This run uses the IHP SG13G2 PDK with a modified .lib file. The gates' delay, capacitance and power values were changed, so the results differ from those of the original IHP SG13G2. The other PDK files (.lef, .gds, wire RC) are unchanged.

File: src/rtl/counter.sv
// Prescaled up/down timebase counter feeding register readback and the PWM stage.
// Optional one-shot mode (oneshot/done ports) is built when COUNTER_ONESHOT_EN is defined.
module counter #(
  parameter int WIDTH     = 16,
  parameter int PSC_WIDTH = 8
) (
  input  logic                 clk,
  input  logic                 rst,
  input  logic                 en,
  input  logic                 count_reset,
  input  logic                 upnotdown,
  input  logic [WIDTH-1:0]     period,
  input  logic [PSC_WIDTH-1:0] prescale,
`ifdef COUNTER_ONESHOT_EN
  input  logic                 oneshot,
  output logic                 done,
`endif
  output logic [WIDTH-1:0]     counter_val,
  output logic                 cnt_tick,
  output logic                 ovf
);

  logic [WIDTH-1:0]     counter_val_q, counter_val_d;
  logic [PSC_WIDTH-1:0] presc_cnt_q, presc_cnt_d;
  logic                 cnt_tick_q, cnt_tick_d;
  logic                 ovf_q, ovf_d;
  logic                 run;

`ifdef COUNTER_ONESHOT_EN
  logic done_q, done_d;
  assign run  = en && !done_q;
  assign done = done_q;
`else
  assign run = en;
`endif

  always_comb begin
    counter_val_d = counter_val_q;
    presc_cnt_d   = presc_cnt_q;
    cnt_tick_d    = 1'b0;
    ovf_d         = 1'b0;
`ifdef COUNTER_ONESHOT_EN
    done_d        = done_q;
`endif
    if (count_reset) begin
      counter_val_d = '0;
      presc_cnt_d   = '0;
`ifdef COUNTER_ONESHOT_EN
      done_d        = 1'b0;
`endif
    end else if (run) begin
      // ">=" so a prescale lowered below the current phase steps at once
      if (presc_cnt_q >= prescale) begin
        presc_cnt_d = '0;
        cnt_tick_d  = 1'b1;
        if (upnotdown) begin
          if (counter_val_q >= period) begin
            counter_val_d = '0;
            ovf_d         = 1'b1;
          end else begin
            counter_val_d = counter_val_q + WIDTH'(1);
          end
        end else begin
          if (counter_val_q == '0) begin
            counter_val_d = period;
            ovf_d         = 1'b1;
          end else begin
            counter_val_d = counter_val_q - WIDTH'(1);
          end
        end
`ifdef COUNTER_ONESHOT_EN
        if (ovf_d && oneshot) begin
          done_d = 1'b1;
        end
`endif
      end else begin
        presc_cnt_d = presc_cnt_q + PSC_WIDTH'(1);
      end
    end
  end

  always_ff @(posedge clk or posedge rst) begin
    if (rst) begin
      counter_val_q <= '0;
      presc_cnt_q   <= '0;
      cnt_tick_q    <= 1'b0;
      ovf_q         <= 1'b0;
`ifdef COUNTER_ONESHOT_EN
      done_q        <= 1'b0;
`endif
    end else begin
      counter_val_q <= counter_val_d;
      presc_cnt_q   <= presc_cnt_d;
      cnt_tick_q    <= cnt_tick_d;
      ovf_q         <= ovf_d;
`ifdef COUNTER_ONESHOT_EN
      done_q        <= done_d;
`endif
    end
  end

  assign counter_val = counter_val_q;
  assign cnt_tick    = cnt_tick_q;
  assign ovf         = ovf_q;

endmodule
File: config.mk
export PLATFORM = ihp-sg13g2
export DESIGN_NAME = counter
export DESIGN_NICKNAME = d
export VERILOG_FILES = /design/src/rtl/counter.sv
export SDC_FILE = /design/constraint.sdc
export NUM_CORES = 1
export LEC_CHECK = 0
export ABC_CLOCK_PERIOD_IN_PS = 2450
export BUFFER_PORTS_ARGS = -buffer_cell sg13g2_buf_4
export CORE_UTILIZATION = 30
export CTS_CLUSTER_SIZE = 8
export DETAILED_ROUTE_END_ITERATION = 6
export HOLD_SLACK_MARGIN = 0.03
export LIB_FILES = /design/modified/sg13g2_stdcell_typ_1p20V_25C.lib
export PLACE_DENSITY = 0.53
export SYNTH_ARGS = -nofsm -noshare
export SYNTH_HDL_FRONTEND = slang
export SYNTH_SLANG_ARGS = --single-unit
File: constraint.sdc
create_clock -name clk -period 2.45 [get_ports clk]
set_clock_uncertainty 0.15 [all_clocks]
set_input_delay 0.1225 -clock clk [delete_from_list [all_inputs] [get_ports clk]]
set_output_delay 0.1225 -clock clk [all_outputs]
set_load 0.005 [all_outputs]
File: ihp-sg13g2_excerpts/config.mk
# Some lines of ihp-sg13g2/config.mk
# The design's config.mk overrides what is set with ?=.
export DONT_USE_CELLS += \
sg13g2_lgcp_1 \
sg13g2_sighold \
sg13g2_slgcp_1 \
sg13g2_dfrbp_2
export MIN_ROUTING_LAYER    ?= Metal2
export MAX_ROUTING_LAYER    ?= Metal5
File: ihp-sg13g2_excerpts/tech.lef
# Some lines of ihp-sg13g2/lef/sg13g2_tech.lef
LAYER Metal1
  TYPE ROUTING ;
  DIRECTION HORIZONTAL ;
  PITCH 0.42 ;
  WIDTH 0.16 ;
END Metal1
LAYER Metal2
  TYPE ROUTING ;
  DIRECTION VERTICAL ;
  PITCH 0.48 ;
  WIDTH 0.20 ;
END Metal2
LAYER Metal3
  TYPE ROUTING ;
  DIRECTION HORIZONTAL ;
  PITCH 0.42 ;
  WIDTH 0.20 ;
END Metal3
LAYER Metal4
  TYPE ROUTING ;
  DIRECTION VERTICAL ;
  PITCH 0.48 ;
  WIDTH 0.20 ;
END Metal4
LAYER Metal5
  TYPE ROUTING ;
  DIRECTION HORIZONTAL ;
  PITCH 0.42 ;
  WIDTH 0.20 ;
END Metal5
# Some lines of ihp-sg13g2/lef/sg13g2_stdcell.lef
SITE CoreSite
  CLASS CORE ;
  SIZE 0.48 BY 3.78 ;
END CoreSite
File: ihp-sg13g2_excerpts/setRC.tcl
# Some lines of ihp-sg13g2/setRC.tcl
# kohm/um and pF/um, for estimates until the routed wires are extracted.
set_layer_rc -layer Metal2 -resistance 2.53519E-03 -capacitance 1.69121E-04
set_layer_rc -layer Metal3 -resistance 1.54329E-03 -capacitance 1.82832E-04
set_layer_rc -layer Metal4 -resistance 6.31424E-04 -capacitance 1.66454E-04
set_layer_rc -layer Metal5 -resistance 6.84051E-04 -capacitance 8.57431E-05
set_wire_rc -signal -resistance 2.07259E-03 -capacitance 1.73072E-04
set_wire_rc -clock -resistance 2.48603E-03 -capacitance 1.44812E-04
File: ihp-sg13g2_excerpts/modified/cells.lib
/* modified .lib (not the original values) */
/* Excerpt of the modified library that the flow read. It holds, for a selection of cell families,
   the type with the most total area after synthesis of the first run. It also covers part of the
   worst setup path after layout of the first run. Delay tables are given for some arcs of that
   path, cut to the rows and columns near its slews and loads. Further tables are examples, with
   their first few index points only. Everything else is left out. */
/* /design/modified/sg13g2_stdcell_typ_1p20V_25C.lib (modified) */
library (sg13g2_stdcell_typ_1p20V_25C) {
  delay_model : table_lookup;
  capacitive_load_unit (1,pf);
  leakage_power_unit : "1pW";
  time_unit : "1ns";
  voltage_unit : "1V";
  nom_voltage : 1.2;
  power_lut_template (POWER_7x7ds1) {
    variable_1 : input_transition_time;
    variable_2 : total_output_net_capacitance;
  }
  lu_table_template (TIMING_DELAY_7x7ds1) {
    variable_1 : input_net_transition;
    variable_2 : total_output_net_capacitance;
  }
  power_lut_template (passive_POWER_7x1ds1) {
    variable_1 : input_transition_time;
  }
  cell (sg13g2_a21oi_1) {
    area : 9.072;
    cell_leakage_power : 141.951;
    pin (Y) {
      direction : "output";
      function : "!((A1*A2)+B1)";
      timing () {
        related_pin : "A2";
        timing_sense : negative_unate;
        timing_type : combinational;
        cell_rise (TIMING_DELAY_7x7ds1) {
          index_1 ("0.0186, 0.0966, 0.174");
          index_2 ("0.001, 0.0234, 0.039");
          values ( \
            "0.0714292, 0.242386, 0.359837", \
            "0.108062, 0.285528, 0.403162", \
            "0.130177, 0.321719, 0.440486" \
          );
        }
      }
      internal_power () {
        related_pin : "B1";
        rise_power (POWER_7x7ds1) {
          index_1 ("0.0186, 0.0966");
          index_2 ("0.001, 0.0234, 0.039");
          values ( \
            "0.00205045, 0.00245955, 0.00242181", \
            "0.0019961, 0.00223201, 0.00227592" \
          );
        }
      }
    }
    pin (A1) {
      direction : "input";
      capacitance : 0.00286322;
    }
    pin (A2) {
      direction : "input";
      capacitance : 0.00289702;
    }
    pin (B1) {
      direction : "input";
      capacitance : 0.00273438;
    }
  }
  cell (sg13g2_and2_1) {
    area : 9.072;
    cell_leakage_power : 144.491;
    pin (X) {
      direction : "output";
      function : "(A*B)";
    }
    pin (A) {
      direction : "input";
      capacitance : 0.0020849;
    }
    pin (B) {
      direction : "input";
      capacitance : 0.00207962;
    }
  }
  cell (sg13g2_and3_1) {
    area : 12.7008;
    pin (X) {
      direction : "output";
      function : "(A*B*C)";
      timing () {
        related_pin : "A";
        timing_sense : positive_unate;
        timing_type : combinational;
        cell_rise (TIMING_DELAY_7x7ds1) {
          index_1 ("0.0186, 0.0966, 0.174");
          index_2 ("0.001, 0.0234, 0.039");
          values ( \
            "0.0997894, 0.183714, 0.232513", \
            "0.135087, 0.219578, 0.268697", \
            "0.160782, 0.246977, 0.29612" \
          );
        }
      }
    }
    pin (A) {
      direction : "input";
      capacitance : 0.00207929;
    }
    pin (B) {
      direction : "input";
      capacitance : 0.00206182;
    }
    pin (C) {
      direction : "input";
      capacitance : 0.00206843;
    }
  }
  cell (sg13g2_buf_1) {
    area : 7.2576;
    cell_leakage_power : 95.9758;
    pin (X) {
      direction : "output";
      function : "A";
      timing () {
        related_pin : "A";
        timing_sense : positive_unate;
        timing_type : combinational;
        cell_rise (TIMING_DELAY_7x7ds1) {
          index_1 ("0.0186, 0.0966");
          index_2 ("0.0234, 0.039");
          values ( \
            "0.110702, 0.152535", \
            "0.143259, 0.18516" \
          );
        }
      }
    }
    pin (A) {
      direction : "input";
      capacitance : 0.00228602;
    }
  }
  cell (sg13g2_dfrbpq_1) {
    area : 48.9888;
    cell_leakage_power : 490.095;
    pin (Q) {
      direction : "output";
      function : "IQ";
      timing () {
        related_pin : "CLK";
        timing_sense : non_unate;
        timing_type : rising_edge;
        cell_rise (TIMING_DELAY_7x7ds1) {
          index_1 ("0.0186, 0.0966");
          index_2 ("0.001, 0.0234");
          values ( \
            "0.175069, 0.248143", \
            "0.217149, 0.290866" \
          );
        }
      }
    }
    pin (CLK) {
      direction : "input";
      capacitance : 0.00268659;
      internal_power () {
        rise_power (passive_POWER_7x1ds1) {
          index_1 ("0.0186, 0.0966");
          values ( \
            "0.00673855, 0.0065029" \
          );
        }
      }
    }
    pin (D) {
      direction : "input";
      capacitance : 0.00137703;
    }
    pin (RESET_B) {
      direction : "input";
      capacitance : 0.00493406;
    }
    ff (IQ,IQN) {
      clear : "RESET_B'";
      clocked_on : "CLK";
      next_state : "D";
    }
  }
  cell (sg13g2_inv_1) {
    area : 5.4432;
    cell_leakage_power : 56.0728;
    pin (Y) {
      direction : "output";
      function : "!(A)";
      timing () {
        related_pin : "A";
        timing_sense : negative_unate;
        timing_type : combinational;
        cell_rise (TIMING_DELAY_7x7ds1) {
          index_1 ("0.0186, 0.0966, 0.174");
          index_2 ("0.001, 0.0234, 0.039");
          values ( \
            "0.0160405, 0.0662196, 0.0999469", \
            "0.0310701, 0.0993556, 0.134427", \
            "0.0385783, 0.125603, 0.164765" \
          );
        }
      }
    }
    pin (A) {
      direction : "input";
      capacitance : 0.00229396;
    }
  }
  cell (sg13g2_mux2_1) {
    area : 18.144;
    cell_leakage_power : 288.217;
    pin (X) {
      direction : "output";
      function : "(!S*A0)+(S*A1)";
      timing () {
        related_pin : "A0";
        timing_sense : positive_unate;
        timing_type : combinational;
        cell_rise (TIMING_DELAY_7x7ds1) {
          index_1 ("0.0186, 0.0966");
          index_2 ("0.001, 0.0234, 0.039");
          values ( \
            "0.110423, 0.209128, 0.27117", \
            "0.16006, 0.25923, 0.321407" \
          );
        }
      }
    }
    pin (A0) {
      direction : "input";
      capacitance : 0.00286397;
    }
    pin (A1) {
      direction : "input";
      capacitance : 0.00297115;
    }
    pin (S) {
      direction : "input";
      capacitance : 0.00520182;
    }
  }
  cell (sg13g2_nand2b_1) {
    area : 9.072;
    cell_leakage_power : 182.638;
    pin (Y) {
      direction : "output";
      function : "!(!A_N*B)";
    }
    pin (A_N) {
      direction : "input";
      capacitance : 0.00201796;
    }
    pin (B) {
      direction : "input";
      capacitance : 0.00272283;
    }
  }
  cell (sg13g2_nand4_1) {
    area : 10.8864;
    pin (Y) {
      direction : "output";
      function : "!(A*B*C*D)";
      timing () {
        related_pin : "D";
        timing_sense : negative_unate;
        timing_type : combinational;
        cell_fall (TIMING_DELAY_7x7ds1) {
          index_1 ("0.0966, 0.174");
          index_2 ("0.001, 0.0234");
          values ( \
            "0.124025, 0.330583", \
            "0.14421, 0.357317" \
          );
        }
      }
    }
    pin (A) {
      direction : "input";
      capacitance : 0.00258393;
    }
    pin (B) {
      direction : "input";
      capacitance : 0.00270931;
    }
    pin (C) {
      direction : "input";
      capacitance : 0.00272616;
    }
    pin (D) {
      direction : "input";
      capacitance : 0.00269941;
    }
  }
  cell (sg13g2_nor2_1) {
    area : 7.2576;
    cell_leakage_power : 109.459;
    pin (Y) {
      direction : "output";
      function : "!(A+B)";
      internal_power () {
        related_pin : "B";
        rise_power (POWER_7x7ds1) {
          index_1 ("0.0186, 0.0966, 0.174");
          index_2 ("0.001, 0.0234, 0.039");
          values ( \
            "0.00201821, 0.00239569, 0.00239796", \
            "0.00194284, 0.00216684, 0.00219893", \
            "0.00208206, 0.00214686, 0.00216406" \
          );
        }
      }
    }
    pin (A) {
      direction : "input";
      capacitance : 0.0031319;
    }
    pin (B) {
      direction : "input";
      capacitance : 0.00300663;
    }
  }
  cell (sg13g2_nor4_2) {
    area : 21.7728;
    pin (Y) {
      direction : "output";
      function : "!(A+B+C+D)";
      timing () {
        related_pin : "D";
        timing_sense : negative_unate;
        timing_type : combinational;
        cell_rise (TIMING_DELAY_7x7ds1) {
          index_1 ("0.0966, 0.174, 0.3294");
          index_2 ("0.001, 0.0468");
          values ( \
            "0.102979, 0.434982", \
            "0.124248, 0.467475", \
            "0.153997, 0.535964" \
          );
        }
      }
    }
    pin (A) {
      direction : "input";
      capacitance : 0.00593165;
    }
    pin (B) {
      direction : "input";
      capacitance : 0.00588867;
    }
    pin (C) {
      direction : "input";
      capacitance : 0.00584222;
    }
    pin (D) {
      direction : "input";
      capacitance : 0.00569999;
    }
  }
  cell (sg13g2_o21ai_1) {
    area : 9.072;
    cell_leakage_power : 229.218;
    pin (Y) {
      direction : "output";
      function : "!((A1+A2)*B1)";
      timing () {
        related_pin : "A1";
        timing_sense : negative_unate;
        timing_type : combinational;
        cell_rise (TIMING_DELAY_7x7ds1) {
          index_1 ("0.0186, 0.0966");
          index_2 ("0.001, 0.0234");
          values ( \
            "0.0534732, 0.178902", \
            "0.0762786, 0.204826" \
          );
        }
      }
    }
    pin (A1) {
      direction : "input";
      capacitance : 0.00249495;
    }
    pin (A2) {
      direction : "input";
      capacitance : 0.00247204;
    }
    pin (B1) {
      direction : "input";
      capacitance : 0.00237513;
    }
  }
  cell (sg13g2_or2_1) {
    area : 9.072;
    pin (X) {
      direction : "output";
      function : "(A+B)";
      timing () {
        related_pin : "B";
        timing_sense : positive_unate;
        timing_type : combinational;
        cell_fall (TIMING_DELAY_7x7ds1) {
          index_1 ("0.0966, 0.174, 0.3294");
          index_2 ("0.001, 0.0234");
          values ( \
            "0.0979209, 0.152405", \
            "0.116735, 0.172477", \
            "0.144181, 0.202429" \
          );
        }
      }
    }
    pin (A) {
      direction : "input";
      capacitance : 0.00190094;
    }
    pin (B) {
      direction : "input";
      capacitance : 0.00176878;
    }
  }
  cell (sg13g2_or3_1) {
    area : 12.7008;
    cell_leakage_power : 119.485;
    pin (X) {
      direction : "output";
      function : "(A+B+C)";
    }
    pin (A) {
      direction : "input";
      capacitance : 0.00199756;
    }
    pin (B) {
      direction : "input";
      capacitance : 0.00194628;
    }
    pin (C) {
      direction : "input";
      capacitance : 0.00185037;
    }
  }
  cell (sg13g2_xnor2_1) {
    area : 14.5152;
    cell_leakage_power : 284.36;
    pin (Y) {
      direction : "output";
      function : "!(A^B)";
      timing () {
        related_pin : "A";
        timing_sense : non_unate;
        timing_type : combinational;
        cell_rise (TIMING_DELAY_7x7ds1) {
          index_1 ("0.0186, 0.0966");
          index_2 ("0.001, 0.0234, 0.039");
          values ( \
            "0.0538521, 0.184551, 0.273584", \
            "0.0811184, 0.216397, 0.30579" \
          );
        }
      }
    }
    pin (A) {
      direction : "input";
      capacitance : 0.00567801;
    }
    pin (B) {
      direction : "input";
      capacitance : 0.00513919;
    }
  }
}
# results with the modified .lib
Word level (Yosys, flattened, before mapping)

Cells that the tools add are included.

Reduce and logical (&&, ||, !) cells: 4
Multiplexer cells: 18
Magnitude comparators: 2
$add $sub $neg: 3

Operators with widths:

| operator                                            | count |
|---|---|
| two-way mux 16 bit                                  | 6 |
| two-way mux 8 bit                                   | 3 |
| adder 16 x 1 -> 16 bit (second input constant)      | 1 |
| greater-or-equal comparator 16 bit                  | 1 |
| logical NOT 16 bit                                  | 1 |
| subtractor 16 x 1 -> 16 bit (second input constant) | 1 |
| two-way mux 1 bit                                   | 9 |
| adder 8 x 1 -> 8 bit (second input constant)        | 1 |
| greater-or-equal comparator 8 bit                   | 1 |
| nonzero test 2 bit                                  | 2 |
| AND reduction 2 bit                                 | 1 |

Bits of input ports: 29
Word-level logic and storage cells: 31
Register bits after elaboration: 26
Output and inout bits: 18

Longest topological paths before layout

Gate-level depths: netlist of the first run.

Word-level depth: 6
Gate-level depth with buffers: 11
Depth with buffers taken out: 9

Worst setup path before layout of the first run

OpenSTA, ideal clock, no wires.

Path type: register to register
Start: reg counter_val_q[2] (netlist: counter_val[2])
End: reg counter_val_q[11] (netlist: counter_val[11])
Required time: 2.136 ns
Arrival time: 1.547 ns
Cell stages (with the launch flop): 11
Buffers on the path: 3
Library setup time: 0.164 ns
Period minus slack after synthesis: 1.861 ns
Setup slack: 0.589 ns
Path through: dfrbpq_1 buf_16 nor4_2 and4_1 buf_4 nand3_1 nand2b_1 buf_4 o21ai_1 nor3_1 a221oi_1

Word-level cells in the longest chain between the ends: 6
Elaborated cells between the ends (all ways): 10
Those cells by class: 2 x add/sub; 1 x order compare; 6 x mux; 1 x reduce/logical

RTL lines:

| what                                                | line   | RTL |
|---|---|---|
| start, declared                                     | 23     | `logic [WIDTH-1:0] counter_val_q, counter_val_d;` |
| start signal, assigned                              | 92     | `counter_val_q <= counter_val_d;` |
| subtractor 16 x 1 -> 16 bit (tied with other cells) | 68     | `counter_val_d = counter_val_q - WIDTH'(1);` |
| two-way mux 16 bit (on tied branches)               | 64, 57 |  |
| two-way mux 16 bit (*)                              | 56     | `if (upnotdown) begin` |
| two-way mux 16 bit (*)                              | 53     | `if (presc_cnt_q >= prescale) begin` |
| two-way mux 16 bit (*)                              | 51     | `end else if (run) begin` |
| two-way mux 16 bit (*)                              | 45     | `if (count_reset) begin` |

Mark *: on every way between the ends. The rest lies on a longest branch, timed or not. The select of a mux whose other input is x is not followed.
A chain may end at the register's enable or synchronous reset.

Worst setup path after layout of the first run

Start: reg counter_val_q[3] (netlist: counter_val[3])
End: reg counter_val_q[14] (netlist: counter_val[14])

Same word-level chain as after synthesis.

The excerpt's cells in the synthesized netlist of the first run

Instances and area:

| library cell                  | count | area of all instances (um^2) |
|---|---|---|
| dfrbpq_1                      | 26    | 1273.7 |
| a21oi_1                       | 28    | 254.0 |
| nor2_1                        | 33    | 239.5 |
| nand2b_1                      | 24    | 217.7 |
| o21ai_1                       | 22    | 199.6 |
| inv_1                         | 31    | 168.7 |
| or3_1                         | 12    | 152.4 |
| xnor2_1                       | 9     | 130.6 |
| nand4_1                       | 8     | 87.1 |
| and2_1                        | 9     | 81.6 |
| and3_1                        | 5     | 63.5 |
| buf_1                         | 8     | 58.1 |
| nor4_2                        | 2     | 43.5 |
| or2_1                         | 4     | 36.3 |
| mux2_1                        | 1     | 18.1 |
| types not in the excerpt (17) | 134   | 1411.3 |
| all cells                     | 356   | 4435.9 |

Worst setup path after layout of the first run, arc by arc

With extracted wires. A load is pins plus wire; the timer also models wire resistance, so a delay can differ from the table's value at that load.

Path type: register to register
Clock arrival at the launching flip-flop: 0.1925 ns

Arcs:

| library cell | timing arc | transitions  | input wire delay (ns) | input slew (ns) | load capacitance (pF) | arc delay (ns) | arrival at the output (ns) |
|---|---|---|---|---|---|---|---|
| dfrbpq_1     | CLK to Q   | rise to rise | 0.0000                | 0.0530          | 0.0114                | 0.2277         | 0.4202 |
| buf_1        | A to X     | rise to rise | 0.0002                | 0.0622          | 0.0364                | 0.1637         | 0.5841 |
| and3_1       | A to X     | rise to rise | 0.0004                | 0.1477          | 0.0173                | 0.2144         | 0.7988 |
| nand4_1      | D to Y     | rise to fall | 0.0002                | 0.0971          | 0.0182                | 0.2829         | 1.0820 |
| nor4_2       | D to Y     | fall to rise | 0.0003                | 0.2714          | 0.0094                | 0.2107         | 1.2930 |
| nand3_1      | C to Y     | rise to fall | 0.0001                | 0.1975          | 0.0132                | 0.2128         | 1.5059 |
| or2_1        | B to X     | fall to fall | 0.0002                | 0.1783          | 0.0088                | 0.1370         | 1.6431 |
| nand3b_1     | A_N to Y   | fall to fall | 0.0000                | 0.0391          | 0.0037                | 0.1154         | 1.7586 |
| a21o_1       | A2 to X    | fall to fall | 0.0000                | 0.0713          | 0.0034                | 0.1670         | 1.9256 |
| a21oi_1      | A2 to Y    | fall to rise | 0.0000                | 0.0392          | 0.0030                | 0.0968         | 2.0224 |

Arrival time: 2.0224 ns
Required time: 2.3359 ns
Setup slack: 0.3135 ns

# results with the modified .lib
==> flow_summary.toml, run 1 <==
[drt]
first_pass_iters = 4
route.detailed.drc = 0
postRouteAntennaNets = 0
drt_first_iter_violations = 153
num_vias = 2727
routed_via_density = 6.51
wirelength_um = 10800
wl_per_cell_um = 25.7

[clock_tree]
clk_pin_slew_worst_paths_ns = 0.05
clock_path_buffers = 2
cts-resized-gates = 0
tritoncts = "built"
h-tree-depth = 2
cts-root-buf = "buf_4"
cts_sinks = 26
cts.repair_timing.setup_buffer_count = 0
numCtsBuffers = 5
clk_latency_ns = 0.19

[placed_design]
placedInstanceArea_um2 = 5060
dpl.hpwl_um = 8660
io_buffers = 46
routabilityCongestion = 0.493

[finish]
drive_gt1_share_pct = 13.8
antennaDiodeCount = 0
final_cell_area_um2 = 5200
areaGrowthSynthToFinish_pct = 17.1
fin_nets = 448

[global_route]
overflow = 0
busiest_layer = "Metal2"
grt_util_metal2_pct = 14.9
grt_max_degree = 9
grt_util_metal3_pct = 10.2
grtUsageTotal_pct = 6.16
antenna_found_initial = 0
grt_first_pass_wirelength_um = 17500
grt_use_metal4_pct = 0
first_global_vias = 2752

[logic_synthesis]
synth_comb_area_leader = "simple AND/OR/NAND/NOR gates"
synth_top_flop_cell = "dfrbpq_1"
syn_area_um2 = 4440
avgSynthCellArea_um2 = 12.5
synthMuxAreaShare_pct = 0.409
syn_inst = 356
ys_ff_latch = 26
synth_compound_area_share_pct = 16.9
synth-seq-area-share_pct = 28.7
synth-xor-area-share_pct = 4.58
yosys_warnings = 1
synth_nets = 385
synth-simple-area-share_pct = 40.9
yosysUniqueCellTypes = 32

[critical_path]
worst_ep_required_time_ns = 2.34
reg2reg_setup_slack_ns = 0.31
crit_arrival_ns = 2.02
critPathLaunchType = "register"
r2r.worst_path.cells = 9
path_class = "register to register"
path_max_fanout = 8
r2r_end = "counter_val[14]"
r2r_start = "counter_val[3]"
end_kind = "register"

[sta]
fmax_mhz = 468
whs_ns = 0.0550
fin_crit_sh_pct = 87.2
slew_viol_final = 0
drv_fanout = 0
finalSetupViolations = 0
worst_slew_pin_slew_ns = 0.383
finalSetupTns_ns = 0
rsz0062_at_grt = "no"
max_slew_margin_pct = 84.7
hold_viol_final = 0
final.min_clock_period_ns = 2.14

[die]
io_pins = 47
n_tap_cell = 0
start_util_pct = 31.3
die_w_um = 157
die_area_um2 = 24500
std_cell_rows = 31
core_area_um2 = 14200
fp.dieH_um = 157

[power]
ir_drop_v = 0.00288
cellPowerDensity_nw_per_um2 = 116
leakage_nw = 597

[min_path]
hold_path.class = "input port to register"
hp-start = "en"
holdPathEnd = "presc_cnt_q[1]"
min_path_cells = 4

[flow_run]
maxCapViolCount = 0

[status]
status = "finished clean"
==> synthesized netlist by cell type, types with 8 or more instances <==
cell	n	area share (%)
nor3_1	26	5.3
nor2_1	33	5.4
a221oi_1	9	2.9
buf_1	8	1.3
and2_1	9	1.8
dfrbpq_1	26	29
xnor2_1	9	2.9
nand4_1	8	2.0
nor4_1	9	2.2
or3_1	12	3.4
inv_1	31	3.8
nand3_1	15	3.1
nand2_1	28	4.6
a21oi_1	28	5.7
nand2b_1	24	4.9
o21ai_1	22	4.5
nor2b_1	14	2.9
==> metal layers <==
layer | routed length (um) | vias up
Metal2 | 5370 | 1279
Metal1 | - | 1390
Metal3 | 5070 | 56
Metal5 | 11 | -
Metal4 | 336 | 2
==> report_power, final <==
part	switching, mW	total (mW)	internal (mW)
sequential	0.00230	0.353	0.351
combinational	0.0485	0.0845	0.0359
clock	0.101	0.163	0.0621
==> stage by stage <==
stage               util, %  instances  setup WS (ns)  power, mW
floorplan                 -        356          0.589      0.402
global placement       35.7        409          0.352      0.440
detailed placement     35.7        409          0.369      0.440
CTS                    36.7        419          0.326      0.608
global route           36.7        419          0.104      0.635
finish                 36.7        419          0.313      0.601
==> critical path, stage by stage, from the launching register on <==
cell	delay (ns)
dfrbpq_1	0.23
buf_1	0.16
and3_1	0.21
nand4_1	0.28
nor4_2	0.21
nand3_1	0.21
or2_1	0.14
nand3b_1	0.12
a21o_1	0.17
a21oi_1	0.10
==> registers in the layout (all words and copies together), names as in the netlist <==
register and flops:
ovf 1, counter_val 16, presc_cnt_q 8, cnt_tick 1
==> cell type report <==
cell class | count | area, um2
fillers | 962 | 8980
repair buffers | 71 | 878
inverters | 31 | 169
clock buffers | 7 | 90.7
multi-input cells | 284 | 2790
flip-flops and latches | 26 | 1270
==> how the worst max path moves through the flow <==
stage | slack [ns] | cells past startpoint | endpoint | from
after floorplan | 0.59 | 10 | counter_val[11] | counter_val[2]
after global placement | 0.35 | 9 | counter_val[14] | counter_val[3]
after detailed placement | 0.37 | 9 | counter_val[14] | counter_val[3]
after CTS | 0.33 | 9 | counter_val[14] | counter_val[3]
after global routing | 0.10 | 9 | counter_val[14] | counter_val[3]
final | 0.31 | 9 | counter_val[14] | counter_val[3]
==> cells in the final DEF (no fill, tap or decap), drive strengths merged, types with 5 or more instances in the layout <==
cell type,instances
and2,9
nor2,34
a221oi,9
dfrbpq,26
xnor2,9
nor4,11
or3,12
a21o,7
nand2b,24
a22oi,7
inv,31
nor2b,14
nand3,15
nand4,8
xor2,5
buf,75
and3,5
o21ai,22
nand2,29
nor3,26
a21oi,28
==> kinds of logic (layout without fill, tap and decap cells) <==
family / Yosys count / count (layout)
flip-flops: 26 / 26
XOR/XNOR: 14 / 14
AO/OA/AOI/OAI: 73 / 73
AND/OR/NAND/NOR: 196 / 196
multiplexers: 1 / 1
buffers and inverters: 46 / 109
==> what timing repair did <==
action / in CTS / in global routing
endpoints found under the setup margin: 0 / 0
endpoints found under the hold margin: 4 / 0
hold buffers: 3 / 0
Note: power is estimated with default switching activity, not from simulation.
==> run 2, diff against run 1 <==
Settings changed: ABC_CLOCK_PERIOD_IN_PS 2450 to 2000, CORE_UTILIZATION 30 to 45, GPL_ROUTABILITY_DRIVEN from default to 0, PLACE_DENSITY 0.53 to 0.72.
Clock period 2.45 ns to 2 ns, I/O delays scaled along.
# results with the modified .lib
==> run 2 against run 1 <==
Compared with the run above: combinational power is 31% higher; power rose by 22%; clock power increased by 17%; via count rose by 3.9%; first-iteration DRC count down 0.65%; worst hold slack worse by 0.014 ns; setup slack worse by 0.23 ns; non-clock buffer count is 38 higher; cell count grew 9.1%; sequential power rose by 23%; highest routed layer unchanged.
==> flow_summary.toml, run 2 (same netlist as run 1, synthesis figures left out) <==
[status]
status = "finished clean"

[power]
p_total_mw = 0.734
leakage_nw = 270
cellPowerDensity_nw_per_um2 = 130
ir_drop_v = 0.00170

[finish]
largest_register_ffs = 16
final_common_cell = "buf_4"
mostFrequentLayoutCells = "buf_4 (55), buf_1 (49), nor2_1 (32), inv_1 (31)"
antennaDiodeCount = 0
final_cell_area_um2 = 5640
drive_gt1_share_pct = 18.8
areaGrowthSynthToFinish_pct = 27.1
fin_nets = 486

[drt]
drt_first_iter_violations = 152
route.metal4.wl_um = 637
routed_via_density = 6.20
num_vias = 2834
route.detailed.drc = 0
wl_metal3_um = 4700
wl_per_cell_um = 23.6
first_pass_iters = 4
postRouteAntennaNets = 0
wirelength_um = 10800
drt-metal2-wl_um = 5410

[sta]
hold_viol_final = 0
fin_crit_sh_pct = 96.0
rsz0062_at_grt = "yes"
finalSetupViolations = 0
fmax_mhz = 521
setup_slack_ns = 0.0801
worst_slew_pin_slew_ns = 0.264
max_slew_margin_pct = 89.5
slew_viol_final = 0
whs_ns = 0.0412
final.min_clock_period_ns = 1.92
drv_fanout = 0

[die]
die_area_um2 = 18000
die_w_um = 134
core_area_um2 = 9340
io_pins = 47
fp.dieH_um = 134
n_tap_cell = 0
std_cell_rows = 25
start_util_pct = 47.5

[global_route]
grtUsageTotal_pct = 8.03
antenna_found_initial = 0
grt_max_degree = 9
overflow = 0
grt_first_pass_wirelength_um = 16900
first_global_vias = 2792

[critical_path]
slowest_stage = "a221oi_1"
slowest_delay_ns = 0.28
path_class = "register to register"
crit_top_cell = "a221oi_1"
crit_arrival_ns = 1.78
end_kind = "register"
worstPathCellList = "buf_8 > nor2b_2 > a221oi_1 > a221oi_1 > o21ai_1 > o21ai_1 > nand3_1 > buf_4 > nand2b_1 > a221oi_1"
path_max_fanout = 5
critPathLaunchType = "register"
worst_ep_required_time_ns = 1.86

[clock_tree]
clk_pin_slew_worst_paths_ns = 0.05
clk_latency_ns = 0.19
cts_sinks = 26
clock_path_buffers = 2
cts-root-buf = "buf_4"
tritoncts = "built"
numCtsBuffers = 5
h-tree-depth = 2

[placed_design]
placedInstanceArea_um2 = 5230
io_buffers = 46
dp_slack_ns = -0.0533
dpl.hpwl_um = 8450

[min_path]
hold_path.class = "input port to asynchronous set/reset pin"

[flow_run]
maxCapViolCount = 0
## run 2: cell count changes in the layout (fill, tap and decap cells not counted), sizes merged
cell	change
buf	+38
## run 2: stage by stage
step,setup TNS [ns],utilization (%),std cells
after floorplan,0,-,356
after global placement,-0.0346,55.9,430
after detailed placement,-0.0972,55.9,430
after CTS,0,57.5,440
after global routing,-0.427,60.3,457
final,0,60.3,457
## run 2: final timing paths
| kind | startpoint | to | slack, ns | depth (start not counted) |
|---|---|---|---|---|
| min in group clk | period[1] | counter_val[1] | 0.06 | 4 |
| max reg2reg | counter_val[3] | counter_val[11] | 0.08 | 10 |
| min reg2reg | presc_cnt_q[4] | presc_cnt_q[4] | 0.25 | 2 |
| min | rst | presc_cnt_q[5] | 0.04 | 2 |
| max | counter_val[3] | counter_val[11] | 0.08 | 10 |
| max in group asynchronous | rst | counter_val[14] | 1.25 | 4 |
## run 2: area by class of cell
| class | count | area, um2 |
|---|---|---|
| clock buffer | 7 | 90.7 |
| fill | 536 | 3710 |
| inverter | 31 | 169 |
| multi-input combinational | 284 | 2860 |
| sequential | 26 | 1290 |
| timing repair buffer | 109 | 1240 |
## run 2: what timing repair did
item | CTS | global route
hold buffers | 3 | 0
pin swaps | 1 | 13
setup endpoints to repair | 5 | 18
setup buffers | 0 | 17
resized for setup | 2 | 28
endpoints found under the hold margin | 3 | 0
## run 2: critical path, delay by kind of cell (launching register included)
kind            cells  cell delay, ns
compound gates      5            0.79
simple gates        3            0.34
buf+inv             2            0.20
flops               1            0.24
## run 2: layer usage
layer / share of wire, % / track usage [%] / vias to the layer above
Metal5: 0.42 / 0 / -
Metal4: 5.9 / 0 / 6
Metal3: 44 / 12.6 / 101
Metal2: 50 / 20.4 / 1270
Metal1: - / - / 1457
## run 2: report_power, final
part | switching [mW] | total [mW] | internal (mW)
clock network | 0.114 | 0.190 | 0.0759
logic | 0.0618 | 0.111 | 0.0490
registers | 0.00249 | 0.433 | 0.431
==> run 3, diff against run 2 <==
Settings changed: CTS_BUF_LIST from default to sg13g2_buf_8.
# results with the modified .lib
==> run 3 against run 2 <==
Compared with the run above: sequential share of layout area about the same; routed wire length down 0.54%; critical path type unchanged; cell count fell by 0.66%; largest cell class unchanged; worst hold slack gained 0.014 ns; maximum frequency hardly changed; core utilization fell by 0.097 points; power up 9.1%; highest routed layer is now Metal4; clock power rose by 35%.
==> flow_summary.toml, run 3 (same netlist as run 1, synthesis figures left out) <==
[status]
status = "finished clean"

[critical_path]
slowest_stage = "a221oi_1"
worst_ep_required_time_ns = 1.81
r2r.worst_path.cells = 10
slowest_delay_ns = 0.28
end_kind = "register"
path_class = "register to register"
crit_top_cell = "a221oi_1"
reg2reg_setup_slack_ns = 0.08
worstPathCellList = "buf_8 > nor2b_2 > a221oi_1 > a221oi_1 > o21ai_1 > o21ai_1 > nand3_1 > buf_4 > nand2b_1 > a221oi_1"
path_max_fanout = 5
crit_arrival_ns = 1.73
critPathLaunchType = "register"

[clock_tree]
cts_sinks = 26
numCtsBuffers = 5
clk_latency_ns = 0.14
h-tree-depth = 2
tritoncts = "built"
clk_pin_slew_worst_paths_ns = 0.03
cts-root-buf = "buf_8"
clock_path_buffers = 2

[power]
p_comb_share_pct = 13.6
ir_drop_v = 0.00153
p_sw_mw = 0.194
cellPowerDensity_nw_per_um2 = 142
p_int_mw = 0.607
p_sw_share_pct = 24.2
seq_power_share_pct = 54.3
p_total_mw = 0.801
clkPwrFrac_pct = 32.1
leakage_nw = 270

[drt]
num_vias = 2851
route.detailed.drc = 0
wirelength_um = 10700
first_pass_iters = 4
drt_first_iter_violations = 131
wl_per_cell_um = 23.7
routed_via_density = 6.28
postRouteAntennaNets = 0

[finish]
final_cells = 454
seq_area_um2 = 1280
largest_register_ffs = 16
nFillCells = 543
multi_input_area_um2 = 2850
mostFrequentLayoutCells = "buf_1 (49), buf_4 (48), inv_1 (33), nor2_1 (32)"
fin_nets = 483
antennaDiodeCount = 0
drive_gt1_share_pct = 17.8
final_cell_area_um2 = 5630
final_common_cell = "buf_1"
areaGrowthSynthToFinish_pct = 26.9

[sta]
rsz0062_at_grt = "yes"
whs_ns = 0.0551
fin_crit_sh_pct = 96.0
drv_fanout = 0
fmax_mhz = 521
final.min_clock_period_ns = 1.92
max_slew_margin_pct = 89.6
slew_viol_final = 0
finalSetupViolations = 0
hold_viol_final = 0
worst_slew_pin_slew_ns = 0.262

[min_path]
min_path_cells = 3
hold_path.class = "input port to register"

[placed_design]
dp.cells = 430
dpl.hpwl_um = 8450
placedInstanceArea_um2 = 5230
io_buffers = 46

[global_route]
grtUsageTotal_pct = 8.10
antenna_found_initial = 0
overflow = 0
first_global_vias = 2797
grt_first_pass_wirelength_um = 16900
grt_max_degree = 9

[die]
std_cell_rows = 25
io_pins = 47
fp.dieH_um = 134
start_util_pct = 47.5
n_tap_cell = 0
die_area_um2 = 18000
core_area_um2 = 9340
die_w_um = 134

[flow_run]
maxCapViolCount = 0
==> run 3: cell types whose count changed in the layout (fill, tap and decap cells not counted), sizes merged <==
cell         previous run  this run
inv                    31        33
buf                   113       110
dlygate4sd3             3         1
==> run 3: final timing paths <==
path | from | endpoint
hold / removal | en | presc_cnt_q[0]
setup reg to reg | counter_val[3] | counter_val[11]
min in group asynchronous | rst | presc_cnt_q[5]
max in group asynchronous | rst | counter_val[14]
hold reg to reg | presc_cnt_q[4] | presc_cnt_q[4]
setup / recovery | counter_val[3] | counter_val[11]
==> run 3: power groups by stage <==
stage | Combinational [mW] | Clock, mW | Sequential, mW
finish | 0.109 | 0.257 | 0.435
global placement | 0.0986 | 0 | 0.438
floorplan | 0.0540 | 0 | 0.438
CTS | 0.102 | 0.262 | 0.434
detailed placement | 0.100 | 0 | 0.438
global route | 0.119 | 0.282 | 0.435
==> run 3: final cells by class <==
| cell class | count | area share (%) |
|---|---|---|
| Timing Repair Buffer | 106 | 21.3 |
| Clock buffer | 5 | 2.09 |
| Clock inverter | 2 | 0.193 |
| Sequential cell | 26 | 22.8 |
| Multi-Input combinational cell | 284 | 50.6 |
| Inverter | 31 | 3.00 |
==> run 3: metal layers <==
metal   wire (um)  vias to the layer above  GRT usage [%]  share of wire, %
Metal4        563                        0         0.0261               5.2
Metal2       5430                     1285           21.0                51
Metal5          0                        -              0                 0
Metal1          -                     1452              -                 -
Metal3       4740                      114           12.4                44
==> run 3: repair_timing <==
item,4_1_cts,5_1_grt
endpoints found under the setup margin,5,17
hold buffers,1,0
pin swaps,1,10
resized for setup,2,25
hold endpoints to repair,1,0
setup buffers,0,16
==> run 3: per-stage QoR <==
stage / util (%) / worst slack [ns] / TNS, ns
2_1_floorplan: - / 0.139 / 0
3_3_place_gp: 55.9 / -0.0346 / -0.0346
3_5_place_dp: 55.9 / -0.0533 / -0.0972
4_1_cts: 57.5 / 0.0278 / 0
5_1_grt: 60.3 / -0.0672 / -0.324
6_report: 60.3 / 0.0800 / 0
==> run 3: critical path, delay by kind of cell (launching register included) <==
family                 cells  cell delay (ns)
buffers and inverters      2             0.21
and+or+nand+nor            3             0.35
AOI/OAI and AO/OA          5             0.79
DFF                        1             0.23
